**src/rtl/reaction_timer.sv**
```systemverilog
// Reaction-time measurement stage: waits a (pseudo-)random number of
// timebase units before lighting the go lamp, then counts units in BCD
// until the player reacts. Early presses and 9999 saturation are flagged.
module reaction_timer #(
    parameter int unsigned MIN_WAIT  = 1000,
    parameter bit          RANDOM_EN = 1'b1,
    parameter logic [15:0] LFSR_SEED = 16'hACE1
) (
    input  logic        clk,
    input  logic        rst_n,
    input  logic        tick_in,
    input  logic        start,
    input  logic        react,
    output logic        led_go,
    output logic        busy,
    output logic        done,
    output logic        early,
    output logic        overflow,
    output logic [15:0] time_bcd
);

    typedef enum logic [1:0] {IDLE, WAIT, RUN, HOLD} state_t;

    localparam logic [11:0] MIN_WAIT_W = 12'(MIN_WAIT);

    state_t      state, state_d;
    logic        tick_q;
    logic        unit;
    logic [15:0] lfsr;
    logic [11:0] wait_cnt, wait_cnt_d;
    logic [11:0] delay_load;
    logic        led_go_d, busy_d, done_d, early_d, overflow_d;
    logic [15:0] time_bcd_d;
    logic [15:0] bcd_inc;
    logic        carry;

    // A time unit is a rising edge of the prescaler square wave.
    assign unit = tick_in & ~tick_q;

    // Go-delay loaded at start: fixed part plus optional random part.
    assign delay_load = MIN_WAIT_W + (RANDOM_EN ? {1'b0, lfsr[10:0]} : 12'd0);

    // Remember the previous timebase level for edge detection.
    always_ff @(posedge clk or negedge rst_n) begin
        if (!rst_n) tick_q <= 1'b0;
        else        tick_q <= tick_in;
    end

    // Free-running Fibonacci LFSR, x^16+x^14+x^13+x^11+1, shifts every cycle.
    always_ff @(posedge clk or negedge rst_n) begin
        if (!rst_n) lfsr <= LFSR_SEED;
        else        lfsr <= {lfsr[14:0], lfsr[15] ^ lfsr[13] ^ lfsr[12] ^ lfsr[10]};
    end

    // Four-digit BCD increment with ripple carry between digits.
    always_comb begin
        bcd_inc = time_bcd;
        carry   = 1'b1;
        for (int i = 0; i < 4; i++) begin
            if (carry) begin
                if (time_bcd[i*4 +: 4] == 4'd9) begin
                    bcd_inc[i*4 +: 4] = 4'd0;
                    carry             = 1'b1;
                end else begin
                    bcd_inc[i*4 +: 4] = time_bcd[i*4 +: 4] + 4'd1;
                    carry             = 1'b0;
                end
            end
        end
    end

    // Next-state and next-output logic for the round sequencer.
    always_comb begin
        state_d    = state;
        wait_cnt_d = wait_cnt;
        led_go_d   = led_go;
        done_d     = 1'b0;
        early_d    = early;
        overflow_d = overflow;
        time_bcd_d = time_bcd;
        case (state)
            IDLE, HOLD: begin
                if (start) begin
                    wait_cnt_d = delay_load;
                    time_bcd_d = 16'h0000;
                    early_d    = 1'b0;
                    overflow_d = 1'b0;
                    led_go_d   = 1'b0;
                    state_d    = WAIT;
                end
            end
            WAIT: begin
                if (react) begin
                    early_d = 1'b1;
                    done_d  = 1'b1;
                    state_d = HOLD;
                end else if (unit) begin
                    if (wait_cnt == 12'd1) begin
                        led_go_d = 1'b1;
                        state_d  = RUN;
                    end else begin
                        wait_cnt_d = wait_cnt - 12'd1;
                    end
                end
            end
            RUN: begin
                if (react) begin
                    led_go_d = 1'b0;
                    done_d   = 1'b1;
                    state_d  = HOLD;
                end else if (unit) begin
                    if (time_bcd == 16'h9999) begin
                        overflow_d = 1'b1;
                        led_go_d   = 1'b0;
                        done_d     = 1'b1;
                        state_d    = HOLD;
                    end else begin
                        time_bcd_d = bcd_inc;
                    end
                end
            end
            default: state_d = IDLE;
        endcase
        busy_d = (state_d == WAIT) || (state_d == RUN);
    end

    // State register and registered outputs.
    always_ff @(posedge clk or negedge rst_n) begin
        if (!rst_n) begin
            state    <= IDLE;
            wait_cnt <= 12'd0;
            led_go   <= 1'b0;
            busy     <= 1'b0;
            done     <= 1'b0;
            early    <= 1'b0;
            overflow <= 1'b0;
            time_bcd <= 16'h0000;
        end else begin
            state    <= state_d;
            wait_cnt <= wait_cnt_d;
            led_go   <= led_go_d;
            busy     <= busy_d;
            done     <= done_d;
            early    <= early_d;
            overflow <= overflow_d;
            time_bcd <= time_bcd_d;
        end
    end

endmodule
```
**config.mk**
```make
export PLATFORM = ihp-sg13g2
export DESIGN_NAME = reaction_timer
export DESIGN_NICKNAME = d
export VERILOG_FILES = /design/src/rtl/reaction_timer.sv
export SDC_FILE = /design/constraint.sdc
export NUM_CORES = 1
export LEC_CHECK = 0
export ABC_AREA = 1
export ABC_CLOCK_PERIOD_IN_PS = 3200
export CORE_MARGIN = 25
export CORE_UTILIZATION = 65
export CTS_CLUSTER_DIAMETER = 50
export DETAILED_ROUTE_END_ITERATION = 6
export DONT_BUFFER_PORTS = 1
export PLACE_DENSITY = 0.85
export SYNTH_ARGS = -nofsm -noshare
export SYNTH_HDL_FRONTEND = slang
export SYNTH_SLANG_ARGS = --single-unit
```
**constraint.sdc**
```tcl
create_clock -name clk -period 3.2 [get_ports clk]
set_input_delay 0.16 -clock clk [delete_from_list [all_inputs] [get_ports clk]]
set_output_delay 0.16 -clock clk [all_outputs]
set_load 0.05 [all_outputs]
```
**ihp-sg13g2_excerpts/config.mk**
```make
# Some lines of ihp-sg13g2/config.mk
# The design's config.mk overrides what is set with ?=.
export DONT_USE_CELLS += \
sg13g2_lgcp_1 \
sg13g2_sighold \
sg13g2_slgcp_1 \
sg13g2_dfrbp_2
export IO_PLACER_V ?= Metal2
export IO_PLACER_H ?= Metal3
export MIN_ROUTING_LAYER    ?= Metal2
export MAX_ROUTING_LAYER    ?= Metal5
```
**ihp-sg13g2_excerpts/tech.lef**
```lef
# Some lines of ihp-sg13g2/lef/sg13g2_tech.lef
LAYER Metal1
  TYPE ROUTING ;
  DIRECTION HORIZONTAL ;
  PITCH 0.42 ;
  WIDTH 0.16 ;
END Metal1
LAYER Metal2
  TYPE ROUTING ;
  DIRECTION VERTICAL ;
  PITCH 0.48 ;
  WIDTH 0.20 ;
END Metal2
LAYER Metal3
  TYPE ROUTING ;
  DIRECTION HORIZONTAL ;
  PITCH 0.42 ;
  WIDTH 0.20 ;
END Metal3
LAYER Metal4
  TYPE ROUTING ;
  DIRECTION VERTICAL ;
  PITCH 0.48 ;
  WIDTH 0.20 ;
END Metal4
LAYER Metal5
  TYPE ROUTING ;
  DIRECTION HORIZONTAL ;
  PITCH 0.42 ;
  WIDTH 0.20 ;
END Metal5
# Some lines of ihp-sg13g2/lef/sg13g2_stdcell.lef
SITE CoreSite
  CLASS CORE ;
  SIZE 0.48 BY 3.78 ;
END CoreSite
```
**ihp-sg13g2_excerpts/setRC.tcl**
```tcl
# Some lines of ihp-sg13g2/setRC.tcl
# Resistance in kohm and capacitance in pF, per um of wire. Final timing uses extracted values instead.
set_layer_rc -layer Metal2 -resistance 2.53519E-03 -capacitance 1.69121E-04
set_layer_rc -layer Metal3 -resistance 1.54329E-03 -capacitance 1.82832E-04
set_layer_rc -layer Metal4 -resistance 6.31424E-04 -capacitance 1.66454E-04
set_layer_rc -layer Metal5 -resistance 6.84051E-04 -capacitance 8.57431E-05
set_wire_rc -signal -resistance 2.07259E-03 -capacitance 1.73072E-04
set_wire_rc -clock -resistance 2.48603E-03 -capacitance 1.44812E-04
```
**ihp-sg13g2_excerpts/cells.lib**
```liberty
/* An excerpt, not the whole library; the values are those that the flow read. Cells: for some kinds
   of gate, the type with the most instances after synthesis (run 1). Some cells of the worst setup
   path after synthesis (run 1) are included. Some of that path's arcs have their delay table, with
   only the index points near the path's slews and loads. The other tables are samples, cut to their
   first index points. Other cells, attributes and tables are omitted. */
/* ihp-sg13g2/lib/sg13g2_stdcell_typ_1p20V_25C.lib */
library (sg13g2_stdcell_typ_1p20V_25C) {
  delay_model : table_lookup;
  capacitive_load_unit (1,pf);
  leakage_power_unit : "1pW";
  time_unit : "1ns";
  voltage_unit : "1V";
  nom_temperature : 25;
  nom_voltage : 1.2;
  operating_conditions (sg13g2_stdcell_typ_1p20V_25C) {
    process : 1;
    temperature : 25;
    voltage : 1.2;
  }
  lu_table_template (TIMING_DELAY_7x7ds1) {
    variable_1 : input_net_transition;
    variable_2 : total_output_net_capacitance;
  }
  power_lut_template (passive_POWER_7x1ds1) {
    variable_1 : input_transition_time;
  }
  cell (sg13g2_dfrbpq_1) {
    area : 48.9888;
    cell_leakage_power : 510.516;
    pin (Q) {
      direction : "output";
      function : "IQ";
      timing () {
        related_pin : "CLK";
        timing_sense : non_unate;
        timing_type : rising_edge;
        cell_rise (TIMING_DELAY_7x7ds1) {
          index_1 ("0.0186, 0.0966");
          index_2 ("0.0234, 0.039, 0.0648");
          values ( \
            "0.221556, 0.264872, 0.336742", \
            "0.259702, 0.303134, 0.374646" \
          );
        }
      }
    }
    pin (CLK) {
      direction : "input";
      capacitance : 0.00276968;
      internal_power () {
        rise_power (passive_POWER_7x1ds1) {
          index_1 ("0.0186, 0.0966, 0.174");
          values ( \
            "0.0110468, 0.0106605, 0.0106869" \
          );
        }
      }
    }
    pin (D) {
      direction : "input";
      capacitance : 0.00141962;
    }
    pin (RESET_B) {
      direction : "input";
      capacitance : 0.00508666;
    }
    ff (IQ,IQN) {
      clear : "RESET_B'";
      clocked_on : "CLK";
      next_state : "D";
    }
  }
  cell (sg13g2_inv_1) {
    area : 5.4432;
    cell_leakage_power : 63.0032;
    pin (Y) {
      direction : "output";
      function : "!(A)";
    }
    pin (A) {
      direction : "input";
      capacitance : 0.00286745;
    }
  }
  cell (sg13g2_nand2_1) {
    area : 7.2576;
    cell_leakage_power : 81.2456;
    pin (Y) {
      direction : "output";
      function : "!(A*B)";
    }
    pin (A) {
      direction : "input";
      capacitance : 0.00288593;
    }
    pin (B) {
      direction : "input";
      capacitance : 0.00297812;
    }
  }
  cell (sg13g2_nand2_2) {
    area : 10.8864;
    pin (Y) {
      direction : "output";
      function : "!(A*B)";
      timing () {
        related_pin : "A";
        timing_sense : negative_unate;
        timing_type : combinational;
        cell_rise (TIMING_DELAY_7x7ds1) {
          index_1 ("0.0186, 0.0966, 0.174");
          index_2 ("0.001, 0.0468");
          values ( \
            "0.0204448, 0.0866931", \
            "0.0389719, 0.129352", \
            "0.0479238, 0.162963" \
          );
        }
      }
    }
    pin (A) {
      direction : "input";
      capacitance : 0.00559162;
    }
    pin (B) {
      direction : "input";
      capacitance : 0.00571313;
    }
  }
  cell (sg13g2_nand2b_1) {
    area : 9.072;
    pin (Y) {
      direction : "output";
      function : "!(!A_N*B)";
      timing () {
        related_pin : "A_N";
        timing_sense : positive_unate;
        timing_type : combinational;
        cell_fall (TIMING_DELAY_7x7ds1) {
          index_1 ("0.0186, 0.0966, 0.174");
          index_2 ("0.001, 0.0234, 0.039");
          values ( \
            "0.0626503, 0.158686, 0.222765", \
            "0.0948581, 0.191487, 0.25572", \
            "0.11484, 0.211766, 0.276001" \
          );
        }
      }
    }
    pin (A_N) {
      direction : "input";
      capacitance : 0.00224218;
    }
    pin (B) {
      direction : "input";
      capacitance : 0.00302537;
    }
  }
  cell (sg13g2_nor2_1) {
    area : 7.2576;
    cell_leakage_power : 82.9235;
    pin (Y) {
      direction : "output";
      function : "!(A+B)";
    }
    pin (A) {
      direction : "input";
      capacitance : 0.00304068;
    }
    pin (B) {
      direction : "input";
      capacitance : 0.00291906;
    }
  }
  cell (sg13g2_nor2_2) {
    area : 10.8864;
    pin (Y) {
      direction : "output";
      function : "!(A+B)";
      timing () {
        related_pin : "A";
        timing_sense : negative_unate;
        timing_type : combinational;
        cell_rise (TIMING_DELAY_7x7ds1) {
          index_1 ("0.0966, 0.174, 0.3294");
          index_2 ("0.001, 0.0234");
          values ( \
            "0.0627281, 0.136898", \
            "0.0745904, 0.16073", \
            "0.0886413, 0.198483" \
          );
        }
      }
      timing () {
        related_pin : "B";
        timing_sense : negative_unate;
        timing_type : combinational;
        cell_rise (TIMING_DELAY_7x7ds1) {
          index_1 ("0.0966, 0.174");
          index_2 ("0.001, 0.0234");
          values ( \
            "0.0515849, 0.133242", \
            "0.062146, 0.161613" \
          );
        }
      }
    }
    pin (A) {
      direction : "input";
      capacitance : 0.00580332;
    }
    pin (B) {
      direction : "input";
      capacitance : 0.00560432;
    }
  }
  cell (sg13g2_nor2b_2) {
    area : 12.7008;
    pin (Y) {
      direction : "output";
      function : "!(A+!B_N)";
      timing () {
        related_pin : "A";
        timing_sense : negative_unate;
        timing_type : combinational;
        cell_fall (TIMING_DELAY_7x7ds1) {
          index_1 ("0.0186, 0.0966");
          index_2 ("0.001, 0.0468, 0.078");
          values ( \
            "0.0200522, 0.0762119, 0.112291", \
            "0.0392955, 0.122412, 0.161426" \
          );
        }
      }
    }
    pin (A) {
      direction : "input";
      capacitance : 0.00567165;
    }
    pin (B_N) {
      direction : "input";
      capacitance : 0.00268047;
    }
  }
  cell (sg13g2_o21ai_1) {
    area : 9.072;
    cell_leakage_power : 126.64;
    pin (Y) {
      direction : "output";
      function : "!((A1+A2)*B1)";
    }
    pin (A1) {
      direction : "input";
      capacitance : 0.00337155;
    }
    pin (A2) {
      direction : "input";
      capacitance : 0.0033406;
    }
    pin (B1) {
      direction : "input";
      capacitance : 0.00320963;
    }
  }
}
```
### Word-level counts from Yosys, hierarchy flattened

Cells that the tools add are included.

* register bits after elaboration: 52
* bits of input ports: 5
* logic and storage cells: 112

* $add $sub $neg: 6
* eq/ne operators: 26
* muxes and demuxes: 49
* bitwise gates (word level): 5
* reduce and logical (&&, ||, !) cells: 13

Operators by type and width (number)
* $mux 16: 4
* $mux 12: 4
* $pmux 16 s2: 1
* $mux 4: 7
* $ne 2x2->1 const B: 13
* $pmux 12 s2: 1
* $reduce_and 6->1: 4
* $mux 1: 20
* $add 4x1->4 const B: 4
* $eq 16x16->1 const B: 1
* $eq 4x4->1 const B: 4
* $reduce_and 5->1: 3
* $mux 2: 7
* $add 10x11->12 const A: 1
* $eq 12x1->1 const B: 1
* $sub 12x1->12 const B: 1
* $eq 2x2->1 const B: 3
* $ne 3x3->1 const B: 2
* $pmux 1 s2: 3
* $pmux 2 s3: 1
* $eq 2x1->1 const B: 2
* $reduce_bool 2->1: 2
* $pmux 1 s3: 1
* $reduce_and 3->1: 1
* other kinds (6): 8

### Depth between registers and ports, before layout

Gate-level depths: netlist (run 1).

* depth after elaboration: 9
* depth in mapped cells: 11
* mapped depth without buffers: 11

### Worst setup path before layout (run 1)

Ideal clock, no wire load.

* path type: register to register
* start point: register time_bcd[4]
* end point: register time_bcd[12]
* arrival time: 1.068 ns
* data required time: 3.081 ns
* path slack: 2.013 ns
* stages on the path, launching flop included: 10
* path buffers: 0
* clock period less this slack: 1.187 ns
* cell sequence: dfrbpq_1 nand2_1 nor2_2 nand3_1 nor2_2 nand2_2 nand2_2 nor2b_2 nand2b_1 nand2b_1

* longest elaborated chain between the ends: 6
* elaborated cells between the ends (all ways): 8
* those cells by class: eq/ne: 4; mux: 3; reduce/logical: 1

Ends and longest elaborated chain
* start, declared: line 19 `output logic [15:0] time_bcd`
* start signal, assigned: line 146 `time_bcd <= time_bcd_d;`
* $eq 4x4->1: line 61 `if (time_bcd[i*4 +: 4] == 4'd9) begin`
* $mux 1: line 61
* $mux 1 (2 in series): line 60 `if (carry) begin`
* $ne 2x2->1 (no source line)
* $reduce_and 6->1 (no source line) (*)

Every way passes the cells marked *; elsewhere a longest branch is shown, timed or not.
A chain may end at the register's enable or synchronous reset.

### Final worst setup path (run 1)

* start point: register state[1]
* end point: register wait_cnt[2]

* longest elaborated chain between the ends: 4
* elaborated cells between the ends (all ways): 11
* those cells by class: eq/ne: 6; mux: 1; reduce/logical: 4

Ends and longest elaborated chain
* start, declared: line 26 `state_t state, state_d;`
* start signal, assigned: line 139 `state <= state_d;`
* $eq 2x2->1 / $logic_not 2->1 (equally long branches): line 81 `case (state)`
* $reduce_or 2->1: line 81
* $ne 2x2->1 (no source line) / $reduce_bool 2->1 (equally long branches)
* $reduce_and 5->1 (no source line)
* end signal, assigned: line 140 `wait_cnt <= wait_cnt_d;`
* end, declared: line 30 `logic [11:0] wait_cnt, wait_cnt_d;`

Several ways; a longest one is shown, not always the timed one.

### Use of the excerpt's cells after synthesis (run 1)

Cells by type
* nand2_1: number 81, area of all instances 587.9 µm²
* dfrbpq_1: number 52, area of all instances 2547.4 µm²
* nor2_1: number 41, area of all instances 297.6 µm²
* inv_1: number 39, area of all instances 212.3 µm²
* o21ai_1: number 35, area of all instances 317.5 µm²
* nand2b_1: number 8, area of all instances 72.6 µm²
* nor2_2: number 7, area of all instances 76.2 µm²
* nand2_2: number 5, area of all instances 54.4 µm²
* nor2b_2: number 4, area of all instances 50.8 µm²
* other types (16): number 81, area of all instances 802.0 µm²
* all cells: number 353, area of all instances 5018.6 µm²

### Worst setup path after synthesis (run 1), arc by arc

Ideal clock, no wire load.

* path type: register to register
* launch clock arrival: 0.0000 ns

Arcs
* dfrbpq_1: arc CLK to Q, transitions rise to rise, input slew 0.0000 ns, fanout 5, load capacitance 0.0622 pF, arc delay 0.3205 ns
* nand2_1: arc B to Y, transitions rise to fall, input slew 0.2586 ns, fanout 3, load capacitance 0.0117 pF, arc delay 0.1510 ns
* nor2_2: arc A to Y, transitions fall to rise, input slew 0.1056 ns, fanout 2, load capacitance 0.0061 pF, arc delay 0.0813 ns
* nand3_1: arc C to Y, transitions rise to fall, input slew 0.0523 ns, fanout 2, load capacitance 0.0083 pF, arc delay 0.1132 ns
* nor2_2: arc B to Y, transitions fall to rise, input slew 0.0996 ns, fanout 1, load capacitance 0.0057 pF, arc delay 0.0692 ns
* nand2_2: arc A to Y, transitions rise to fall, input slew 0.0560 ns, fanout 3, load capacitance 0.0112 pF, arc delay 0.0624 ns
* nand2_2: arc A to Y, transitions fall to rise, input slew 0.0514 ns, fanout 8, load capacitance 0.0305 pF, arc delay 0.0774 ns
* nor2b_2: arc A to Y, transitions rise to fall, input slew 0.0801 ns, fanout 7, load capacitance 0.0202 pF, arc delay 0.0677 ns
* nand2b_1: arc A_N to Y, transitions fall to fall, input slew 0.0499 ns, fanout 1, load capacitance 0.0029 pF, arc delay 0.0838 ns
* nand2b_1: arc B to Y, transitions fall to rise, input slew 0.0610 ns, fanout 1, load capacitance 0.0014 pF, arc delay 0.0418 ns

* arrival time: 1.0681 ns
* data required time: 3.0813 ns
* path slack: 2.0132 ns

==> flow_summary.html, run 1 <==
<table>
<tr><th>Metric</th><th>Value</th></tr>
<tr><th colspan="2">Status</th></tr>
<tr><td>Run status</td><td>completed</td></tr>
<tr><th colspan="2">STA</th></tr>
<tr><td>Least-Margin Pin Slew</td><td>0.325 ns</td></tr>
<tr><td>RSZ-0062 raised after global routing</td><td>false</td></tr>
<tr><td>Highest clock rate</td><td>roughly 670 MHz</td></tr>
<tr><td>Pins over their fanout limit</td><td>0</td></tr>
<tr><td>Final-layout setup total negative slack</td><td>0 ns</td></tr>
<tr><td>Share of the cycle needed by the critical path after routing</td><td>0.469</td></tr>
<tr><td>Final hold vios</td><td>0</td></tr>
<tr><td>Final setup skew</td><td>0.00627 ns</td></tr>
<tr><td>Final Max Slew Viols</td><td>0</td></tr>
<tr><td>Setup violations, final</td><td>0</td></tr>
<tr><td>Clock period minus worst slack</td><td>1.50 ns</td></tr>
<tr><td>Tightest slew margin relative to the limit</td><td>0.871</td></tr>
<tr><th colspan="2">Worst setup path</th></tr>
<tr><td>Critical path required time</td><td>3.32 ns</td></tr>
<tr><td>Worst-path fanout max</td><td>8</td></tr>
<tr><td>Crit. End Element</td><td>flop</td></tr>
<tr><td>Critical path data arrival time</td><td>1.62 ns</td></tr>
<tr><td>CP Class</td><td>flop to flop</td></tr>
<tr><td>FF-to-FF setup slack</td><td>1.70 ns</td></tr>
<tr><td>Most prevalent standard cell on the critical path</td><td>sg13g2_buf_1</td></tr>
<tr><td>Category of the worst setup path launch point</td><td>flop</td></tr>
<tr><td>Peak per-stage delay on the critical path</td><td>~0.22 ns</td></tr>
<tr><td>Buffers &amp; Inverters on Critical Path</td><td>4</td></tr>
<tr><td>R2R depth</td><td>11</td></tr>
<tr><td>Worst flop-to-flop path endpoint</td><td>wait_cnt[2]$_DFFE_PN0P_</td></tr>
<tr><td>R2R Path Start</td><td>state[1]$_DFF_PN0_</td></tr>
<tr><td>Kind of cell adding the most delay to the critical path</td><td>simple AND/OR/NAND/NOR gates</td></tr>
<tr><td>Worst-path cell with the longest stage delay</td><td>sg13g2_dfrbpq_1</td></tr>
<tr><td>CP cell instances</td><td>inv_4, nor2_2, buf_1, inv_2, nand3_1, o21ai_1, nand2_1, buf_1, a21oi_1, nor2_1, nor2b_1</td></tr>
<tr><th colspan="2">CTS</th></tr>
<tr><td>Clock-pin slew on the worst setup and hold paths</td><td>about 0.050 ns</td></tr>
<tr><td>Largest buffer count on any clock path</td><td>2</td></tr>
<tr><td>H-tree depth</td><td>3</td></tr>
<tr><td>Cell chosen for the clock root</td><td>sg13g2_buf_4</td></tr>
<tr><td>Number of clock buffers inserted by TritonCTS</td><td>9</td></tr>
<tr><td>Clock tree from TritonCTS</td><td>built</td></tr>
<tr><td>Worst-skew pair later-pin latency</td><td>0.24 ns</td></tr>
<tr><td>Number of clock sinks</td><td>52</td></tr>
<tr><th colspan="2">Drt</th></tr>
<tr><td>Via density</td><td>6.19</td></tr>
<tr><td>1st-pass router iterations</td><td>4</td></tr>
<tr><td>Drt total wl</td><td>8190 um</td></tr>
<tr><td>Metal3 routed wirelength</td><td>3760 um</td></tr>
<tr><td>DRC marker count from the first detailed-route iteration</td><td>173</td></tr>
<tr><td>Drt wl/cell</td><td>22.1 um</td></tr>
<tr><td>Final antenna-violating net count</td><td>0</td></tr>
<tr><td>Post-detailed-route DRC marker count</td><td>0</td></tr>
<tr><td>Routed length on Metal2</td><td>4050 um</td></tr>
<tr><td>Metal4 WL post-DR</td><td>approximately 330 um</td></tr>
<tr><td>Vias after detailed routing</td><td>around 2.3k</td></tr>
<tr><th colspan="2">Pwr</th></tr>
<tr><td>IR drop worst, VDD</td><td>a little over 4 mV</td></tr>
<tr><td>Pwr dens</td><td>395 nW/um^2</td></tr>
<tr><td>Leakage</td><td>~150 nW</td></tr>
<tr><td>Design Power</td><td>0.00205 W</td></tr>
<tr><th colspan="2">Global route</th></tr>
<tr><td>Number of antenna violations at the first check in global routing</td><td>0</td></tr>
<tr><td>Total grt overflow</td><td>0</td></tr>
<tr><td>Overall Global Routing Usage</td><td>0.0604</td></tr>
<tr><td>First-pass GRT wire length</td><td>13300 um</td></tr>
<tr><td>Via count of the first global-routing pass</td><td>2188</td></tr>
<tr><td>Maximum number of pins on one net before global-route repair</td><td>53</td></tr>
<tr><th colspan="2">Place</th></tr>
<tr><td>Number of input and output port buffers inserted</td><td>0</td></tr>
<tr><td>Final GP Congestion</td><td>0.475</td></tr>
<tr><td>Placed wire-length estimate</td><td>between 6000 and 7000 um</td></tr>
<tr><th colspan="2">Cells and area</th></tr>
<tr><td>Area added between synthesis and finish</td><td>3.47%</td></tr>
<tr><td>Footprint of the multi-input gates</td><td>2160 sq um</td></tr>
<tr><td>Footprint of the flip-flops and latches</td><td>2550 sq um</td></tr>
<tr><td>Count of fill cells added during filler insertion</td><td>353</td></tr>
<tr><td>Count of antenna diodes in the layout</td><td>0</td></tr>
<tr><td>Nets</td><td>374</td></tr>
<tr><td>Share of final-layout standard cells stronger than drive strength 1</td><td>0.0809</td></tr>
<tr><th colspan="2">Synthesis</th></tr>
<tr><td>Cell type contributing the most total cell area after synthesis</td><td>sg13g2_dfrbpq_1</td></tr>
<tr><td>Total nets after synthesis</td><td>358</td></tr>
<tr><td>Synth Instances</td><td>353</td></tr>
<tr><td>Share of the synthesized area in the top cell type</td><td>0.508</td></tr>
<tr><td>Share of synthesized area occupied by flip-flops and latches</td><td>0.508</td></tr>
<tr><td>Netlist cell types</td><td>25</td></tr>
<tr><td>Average footprint of a synthesized cell</td><td>14.2 sq um</td></tr>
<tr><td>Most area-consuming cells after synthesis</td><td>sg13g2_dfrbpq_1 51%, sg13g2_nand2_1 12%, sg13g2_o21ai_1 6.3%</td></tr>
<tr><td>Yosys warns</td><td>1</td></tr>
<tr><td>Seq cells post-synth</td><td>52</td></tr>
<tr><td>Mapped cell area</td><td>5020 sq um</td></tr>
<tr><th colspan="2">Die</th></tr>
<tr><td>Starting Density</td><td>0.691</td></tr>
<tr><td>Total die area</td><td>19000 sq um</td></tr>
<tr><td>Core Rows</td><td>22</td></tr>
<tr><td>Number of well taps</td><td>0</td></tr>
<tr><td>Core area</td><td>7260 sq um</td></tr>
<tr><td># IOs</td><td>26</td></tr>
<tr><td>Overall die height</td><td>138 um</td></tr>
<tr><td>Floorplan die width</td><td>roughly 140 um</td></tr>
<tr><th colspan="2">Flow run</th></tr>
<tr><td>Max-cap violations</td><td>0</td></tr>
<tr><th colspan="2">Worst hold path</th></tr>
<tr><td>Hold Path Class</td><td>input port to asynchronous set/reset pin</td></tr>
</table>
[worst max-delay path by stage]
stage                                        from                        to  slack, ns  cells past startpoint
after floorplan           time_bcd[4]$_DFFE_PN0P_  time_bcd[12]$_DFFE_PN0P_       2.01                      9
final                          state[1]$_DFF_PN0_   wait_cnt[2]$_DFFE_PN0P_       1.70                     11
after global routing           state[1]$_DFF_PN0_   wait_cnt[2]$_DFFE_PN0P_       1.56                     11
after CTS                      state[1]$_DFF_PN0_   wait_cnt[2]$_DFFE_PN0P_       1.71                     11
after detailed placement       state[1]$_DFF_PN0_   wait_cnt[2]$_DFFE_PN0P_       1.74                     11
after global placement         state[1]$_DFF_PN0_  time_bcd[10]$_DFFE_PN0P_       1.83                     11
[synth_stat cells (all sizes together)]
master	n
nand2	86
dfrbpq	52
nor2	48
inv	44
o21ai	35
a21oi	23
nand3	14
nor2b	13
nor3	11
nand2b	8
buf	5
nand4	4
xnor2	4
a21o	2
and2	1
mux2	1
nand3b	1
xor2	1
[power by group]
part / total [W] / internal, W / switching (W)
sequential: 0.00123 / 0.00106 / 0.000171
clock: 0.000245 / 0.000107 / 0.000138
combinational: 0.000576 / 0.000205 / 0.000371
total: 0.00205 / 0.00137 / 0.000680
[through the flow]
stage | hold WS (ns) | setup WS (ns) | area, sq um | utilization | instances
after global routing | 0.00106 | 1.56 | 5190 | 0.715 | 371
after floorplan | 0.191 | 2.01 | 5020 | - | 353
after CTS | 0.0307 | 1.71 | 5190 | 0.715 | 371
final | 0.0179 | 1.70 | 5190 | 0.715 | 371
after global placement | 0.193 | 1.83 | 5020 | 0.692 | 357
after detailed placement | 0.193 | 1.74 | 5020 | 0.692 | 357
[flip-flops by register name (all words and copies together) (netlist names)]
register / count
wait_cnt: 12
busy: 1
state: 2
led_go: 1
early: 1
time_bcd: 16
lfsr: 16
done: 1
overflow: 1
tick_q: 1
[layout make-up]
type | count | share of cell area
clock buffer | 9 | 0.0252
timing repair buffer | 10 | 0.0157
multi-input combinational | 252 | 0.415
inverter | 44 | 0.0493
sequential | 52 | 0.491
clock inverter | 4 | 0.00419
[cell families (layout without fill, tap and decap cells)]
family | Yosys count | after routing | share of synthesized area
compound gates | 60 | 60 | 0.110
xor+xnor | 5 | 5 | 0.0145
buf+inv | 49 | 67 | 0.0629
flops | 52 | 52 | 0.508
mux | 1 | 1 | 0.00362
simple gates | 186 | 186 | 0.302
[metal layers]
metal,share of wire,track usage,up-vias
Metal3,0.46,0.0963,79
Metal2,0.49,0.151,1009
Metal4,0.041,0,4
Metal5,0.0059,0,-
Metal1,-,-,1203
[what timing repair did]
item | 4_1_cts | 5_1_grt
hold buffers | 1 | 0
setup buffers | 0 | 0
resized for setup | 0 | 0
hold endpoints to repair | 1 | 0
[cell usage in the layout (no fill, tap or decap), drive strengths merged]
master	instances
a21o	2
a21oi	23
and2	1
buf	18
dfrbpq	52
dlygate4sd3	1
inv	48
mux2	1
nand2	86
nand2b	8
nand3	14
nand3b	1
nand4	4
nor2	48
nor2b	13
nor3	11
o21ai	35
xnor2	4
xor2	1
(Power assumes the default switching activity.)
==> run 2, diff against run 1 <==
ABC_AREA = 0   (was 1)
ABC_CLOCK_PERIOD_IN_PS = 1400   (was 3200)
CORE_UTILIZATION = 62   (was 65)
PLACE_DENSITY = 0.82   (was 0.85)
clock period = 1.4 ns   (was 3.2 ns; I/O delays follow)
==> run 2 against run 1 <==
The flow now finishes with violations (fanout limit). Global-route usage fell by 0.25 points. Total power grew 110%. Synthesized cell count is 18% lower. Clock skew about the same. Clock-buffer cell count unchanged. Die area rose by 0.42%. Critical path type unchanged. Highest routed layer is now Metal4.
==> flow_summary.html, run 2 <==
<table>
<tr><th>Metric</th><th>Value</th></tr>
<tr><th colspan="2">Global route</th></tr>
<tr><td>Total grt overflow</td><td>0</td></tr>
<tr><td>Number of antenna violations at the first check in global routing</td><td>0</td></tr>
<tr><td>First-pass GRT wire length</td><td>13000 um</td></tr>
<tr><td>Via count of the first global-routing pass</td><td>2173</td></tr>
<tr><td>Overall Global Routing Usage</td><td>0.0579</td></tr>
<tr><td>Maximum number of pins on one net before global-route repair</td><td>53</td></tr>
<tr><th colspan="2">Cells and area</th></tr>
<tr><td>Most frequent cells in the layout</td><td>52 x sg13g2_dfrbpq_1, 37 x sg13g2_o21ai_1, 31 x sg13g2_buf_1</td></tr>
<tr><td>Largest registers</td><td>lfsr x16, time_bcd x16, wait_cnt x12</td></tr>
<tr><td>Area added between synthesis and finish</td><td>8.51%</td></tr>
<tr><td>Post-layout instance count excluding filler cells</td><td>331</td></tr>
<tr><td>Nets</td><td>about 330</td></tr>
<tr><td>Leading cell type in the layout, fill and taps excluded</td><td>sg13g2_dfrbpq_1</td></tr>
<tr><td>Final design utilization</td><td>0.720</td></tr>
<tr><td>Count of antenna diodes in the layout</td><td>0</td></tr>
<tr><td>Share of final-layout standard cells stronger than drive strength 1</td><td>0.0604</td></tr>
<tr><td>Count of fill cells added during filler insertion</td><td>335</td></tr>
<tr><th colspan="2">Place</th></tr>
<tr><td>Number of input and output port buffers inserted</td><td>0</td></tr>
<tr><td>Final GP Congestion</td><td>0.489</td></tr>
<tr><td>Number of instances in the placed design</td><td>about 310</td></tr>
<tr><td>Placed wire-length estimate</td><td>6040 um</td></tr>
<tr><th colspan="2">STA</th></tr>
<tr><td>Final hold vios</td><td>0</td></tr>
<tr><td>Final Max Slew Viols</td><td>0</td></tr>
<tr><td>Highest clock rate</td><td>766 MHz</td></tr>
<tr><td>Final setup skew</td><td>0.00584 ns</td></tr>
<tr><td>Least-Margin Pin Slew</td><td>0.336 ns</td></tr>
<tr><td>Pins over their fanout limit</td><td>1</td></tr>
<tr><td>RSZ-0062 raised after global routing</td><td>false</td></tr>
<tr><td>Final-layout setup total negative slack</td><td>0 ns</td></tr>
<tr><td>Setup violations, final</td><td>0</td></tr>
<tr><td>Clock period minus worst slack</td><td>1.31 ns</td></tr>
<tr><td>Share of the cycle needed by the critical path after routing</td><td>0.933</td></tr>
<tr><td>Tightest slew margin relative to the limit</td><td>0.866</td></tr>
<tr><th colspan="2">CTS</th></tr>
<tr><td>Cell chosen for the clock root</td><td>sg13g2_buf_4</td></tr>
<tr><td>Clock-pin slew on the worst setup and hold paths</td><td>0.05 ns</td></tr>
<tr><td>Number of clock buffers inserted by TritonCTS</td><td>9</td></tr>
<tr><td>Clock tree from TritonCTS</td><td>built</td></tr>
<tr><td>Number of clock sinks</td><td>52</td></tr>
<tr><td>H-tree depth</td><td>3</td></tr>
<tr><td>Largest buffer count on any clock path</td><td>2</td></tr>
<tr><td>Worst-skew pair later-pin latency</td><td>~0.23 ns</td></tr>
<tr><th colspan="2">Worst hold path</th></tr>
<tr><td>Hold Path Sink</td><td>done$_DFF_PN0_</td></tr>
<tr><td>Worst min-delay path startpoint</td><td>react</td></tr>
<tr><td>Worst hold path stage count</td><td>2</td></tr>
<tr><td>Hold Path Class</td><td>input port to flop</td></tr>
<tr><th colspan="2">Synthesis</th></tr>
<tr><td>Synth top cells by count</td><td>52 x sg13g2_dfrbpq_1, 37 x sg13g2_o21ai_1, 26 x sg13g2_a21oi_1</td></tr>
<tr><td>Seq cells post-synth</td><td>52</td></tr>
<tr><td>Share of synthesized area occupied by flip-flops and latches</td><td>0.529</td></tr>
<tr><td>Total nets after synthesis</td><td>296</td></tr>
<tr><td>Most area-consuming cells after synthesis</td><td>sg13g2_dfrbpq_1 53%, sg13g2_o21ai_1 7.0%, sg13g2_a21oi_1 4.9%</td></tr>
<tr><td>Cell type contributing the most total cell area after synthesis</td><td>sg13g2_dfrbpq_1</td></tr>
<tr><td>Yosys warns</td><td>1</td></tr>
<tr><td>Mapped cell area</td><td>4820 sq um</td></tr>
<tr><td>Synth Instances</td><td>291</td></tr>
<tr><td>Most frequently used flop master after synthesis</td><td>sg13g2_dfrbpq_1</td></tr>
<tr><td>Most frequently used cell type in the post-synthesis netlist</td><td>sg13g2_dfrbpq_1</td></tr>
<tr><td>Average footprint of a synthesized cell</td><td>16.6 sq um</td></tr>
<tr><td>Netlist cell types</td><td>34</td></tr>
<tr><td>Share of the synthesized area in the top cell type</td><td>0.529</td></tr>
<tr><th colspan="2">Die</th></tr>
<tr><td>Core area</td><td>7260 sq um</td></tr>
<tr><td>Number of well taps</td><td>0</td></tr>
<tr><td># IOs</td><td>26</td></tr>
<tr><td>Starting Density</td><td>0.663</td></tr>
<tr><td>Floorplan die width</td><td>between 100 and 150 um</td></tr>
<tr><td>Total die area</td><td>approximately 19000 sq um</td></tr>
<tr><td>Core Rows</td><td>22</td></tr>
<tr><td>Overall die height</td><td>138 um</td></tr>
<tr><th colspan="2">Worst setup path</th></tr>
<tr><td>Critical path data arrival time</td><td>1.39 ns</td></tr>
<tr><td>Worst flop-to-flop path endpoint</td><td>time_bcd[13]$_DFFE_PN0P_</td></tr>
<tr><td>FF-to-FF setup slack</td><td>0.09 ns</td></tr>
<tr><td>R2R Path Start</td><td>state[0]$_DFF_PN0_</td></tr>
<tr><td>Crit. End Element</td><td>flop</td></tr>
<tr><td>CP Class</td><td>flop to flop</td></tr>
<tr><td>Peak per-stage delay on the critical path</td><td>0.25 ns</td></tr>
<tr><td>Kind of cell adding the most delay to the critical path</td><td>compound AO/OA/AOI/OAI gates</td></tr>
<tr><td>Critical path required time</td><td>1.49 ns</td></tr>
<tr><td>Most prevalent standard cell on the critical path</td><td>sg13g2_o21ai_1</td></tr>
<tr><td>Worst-path cell with the longest stage delay</td><td>sg13g2_dfrbpq_1</td></tr>
<tr><td>Category of the worst setup path launch point</td><td>flop</td></tr>
<tr><td>Worst-path fanout max</td><td>7</td></tr>
<tr><td>R2R depth</td><td>7</td></tr>
<tr><td>Buffers &amp; Inverters on Critical Path</td><td>1</td></tr>
<tr><td>CP cell instances</td><td>nor2_1, a221oi_1, nor2_2, buf_1, o21ai_1, a21oi_1, o21ai_1</td></tr>
<tr><th colspan="2">Drt</th></tr>
<tr><td>1st-pass router iterations</td><td>4</td></tr>
<tr><td>Routed length on Metal2</td><td>4180 um</td></tr>
<tr><td>DRC marker count from the first detailed-route iteration</td><td>145</td></tr>
<tr><td>Metal3 routed wirelength</td><td>3910 um</td></tr>
<tr><td>Post-detailed-route DRC marker count</td><td>0</td></tr>
<tr><td>Vias after detailed routing</td><td>2141</td></tr>
<tr><td>Drt total wl</td><td>8230 um</td></tr>
<tr><td>Uppermost routed layer</td><td>Metal4</td></tr>
<tr><td>Drt wl/cell</td><td>24.9 um</td></tr>
<tr><td>Metal4 WL post-DR</td><td>141 um</td></tr>
<tr><td>Via density</td><td>6.47</td></tr>
<tr><td>Final antenna-violating net count</td><td>0</td></tr>
<tr><th colspan="2">Pwr</th></tr>
<tr><td>Switching fraction of total power</td><td>0.300</td></tr>
<tr><td>Gate power share</td><td>0.268</td></tr>
<tr><td>Part of the total power dissipated in sequential elements</td><td>0.604</td></tr>
<tr><td>Design Power</td><td>0.00434 W</td></tr>
<tr><td>IR drop worst, VDD</td><td>8.45 mV</td></tr>
<tr><td>Clock group share of total power</td><td>0.128</td></tr>
<tr><td>Net switching power</td><td>0.00130 W</td></tr>
<tr><td>Leakage</td><td>about 150 nW</td></tr>
<tr><td>Internal Pwr Total</td><td>a little over 0.003 W</td></tr>
<tr><td>Pwr dens</td><td>829 nW/um^2</td></tr>
<tr><th colspan="2">Status</th></tr>
<tr><td>Run status</td><td>complete, but fails checks</td></tr>
<tr><td>Violations in the final reports</td><td>fanout limit</td></tr>
<tr><th colspan="2">Flow run</th></tr>
<tr><td>Max-cap violations</td><td>0</td></tr>
</table>
[run 2: changes by cell type after synthesis, moves of 4 or more]
| cell | change |
|---|---|
| sg13g2_xnor2_1 | +5 |
| sg13g2_inv_1 | -20 |
| sg13g2_nor2_2 | -6 |
| sg13g2_nand2_1 | -67 |
| sg13g2_and2_1 | +5 |
| sg13g2_buf_2 | +5 |
| sg13g2_nand2_2 | -4 |
| sg13g2_nor2_1 | -18 |
| sg13g2_a21o_1 | +6 |
| sg13g2_nand4_1 | +4 |
[run 2: per-stage QoR]
step                      worst slack, ns  cell area (sq um)  hold slack [ns]
final                              0.0937               5230           0.0178
after global routing               0.0246               5230          0.00523
after CTS                          0.0867               5160          -0.0460
after detailed placement            0.108               4960            0.103
after global placement              0.189               4960            0.104
after floorplan                    0.0315               4820            0.102
[run 2: how the worst max path moves through the flow]
stage	cells past startpoint	slack [ns]	from	endpoint
6_report	7	0.09	state[0]$_DFF_PN0_	time_bcd[13]$_DFFE_PN0P_
5_1_grt	7	0.02	time_bcd[2]$_DFFE_PN0P_	time_bcd[10]$_DFFE_PN0P_
4_1_cts	6	0.09	time_bcd[1]$_DFFE_PN0P_	time_bcd[13]$_DFFE_PN0P_
3_5_place_dp	6	0.11	time_bcd[1]$_DFFE_PN0P_	time_bcd[13]$_DFFE_PN0P_
3_3_place_gp	6	0.19	time_bcd[1]$_DFFE_PN0P_	time_bcd[10]$_DFFE_PN0P_
2_1_floorplan	6	0.03	time_bcd[0]$_DFFE_PN0P_	time_bcd[11]$_DFFE_PN0P_
[run 2: power groups by stage]
stage	combinational [W]	clock, W	sequential, W
finish	0.00116	0.000554	0.00262
global route	0.00127	0.000616	0.00264
CTS	0.00112	0.000571	0.00262
detailed placement	0.00111	0	0.00265
global placement	0.00108	0	0.00263
floorplan	0.000794	0	0.00267
[run 2: layer usage]
| layer | up-vias | global-route usage |
|---|---|---|
| Metal1 | 1127 | - |
| Metal2 | 982 | 0.135 |
| Metal3 | 32 | 0.100 |
| Metal4 | 0 | 0 |
| Metal5 | - | 0 |
[run 2: worst register-to-register path: stages, from the launching register on]
cell             delay, ns
sg13g2_dfrbpq_1       0.25
sg13g2_nor2_1         0.07
sg13g2_a221oi_1       0.25
sg13g2_nor2_2         0.13
sg13g2_buf_1          0.17
sg13g2_o21ai_1        0.10
sg13g2_a21oi_1        0.08
sg13g2_o21ai_1        0.13
[run 2: final cells by class]
cell class	count	area (sq um)	area share
clock inverter	4	21.8	0.00416
inverter	19	103	0.0198
timing repair buffer	38	347	0.0663
multi-input combinational	209	2080	0.398
clock buffer	9	131	0.0250
sequential	52	2550	0.487
[run 2: timing repair]
action                     in CTS  in global routing
hold buffers                    3                  1
hold endpoints to repair       57                 52
resized for setup               0                  1
setup endpoints to repair       0                  5
setup buffers                   0                  2
[run 2: cell families after synthesis]
kind of cell / count (synthesis) / synth area share
xor gates and xnor gates: 13 / 0.0392
buffers and inverters: 30 / 0.0414
and+or+nand+nor: 117 / 0.226
muxes: 4 / 0.0151
DFF: 52 / 0.529
AOI/OAI and AO/OA: 75 / 0.150
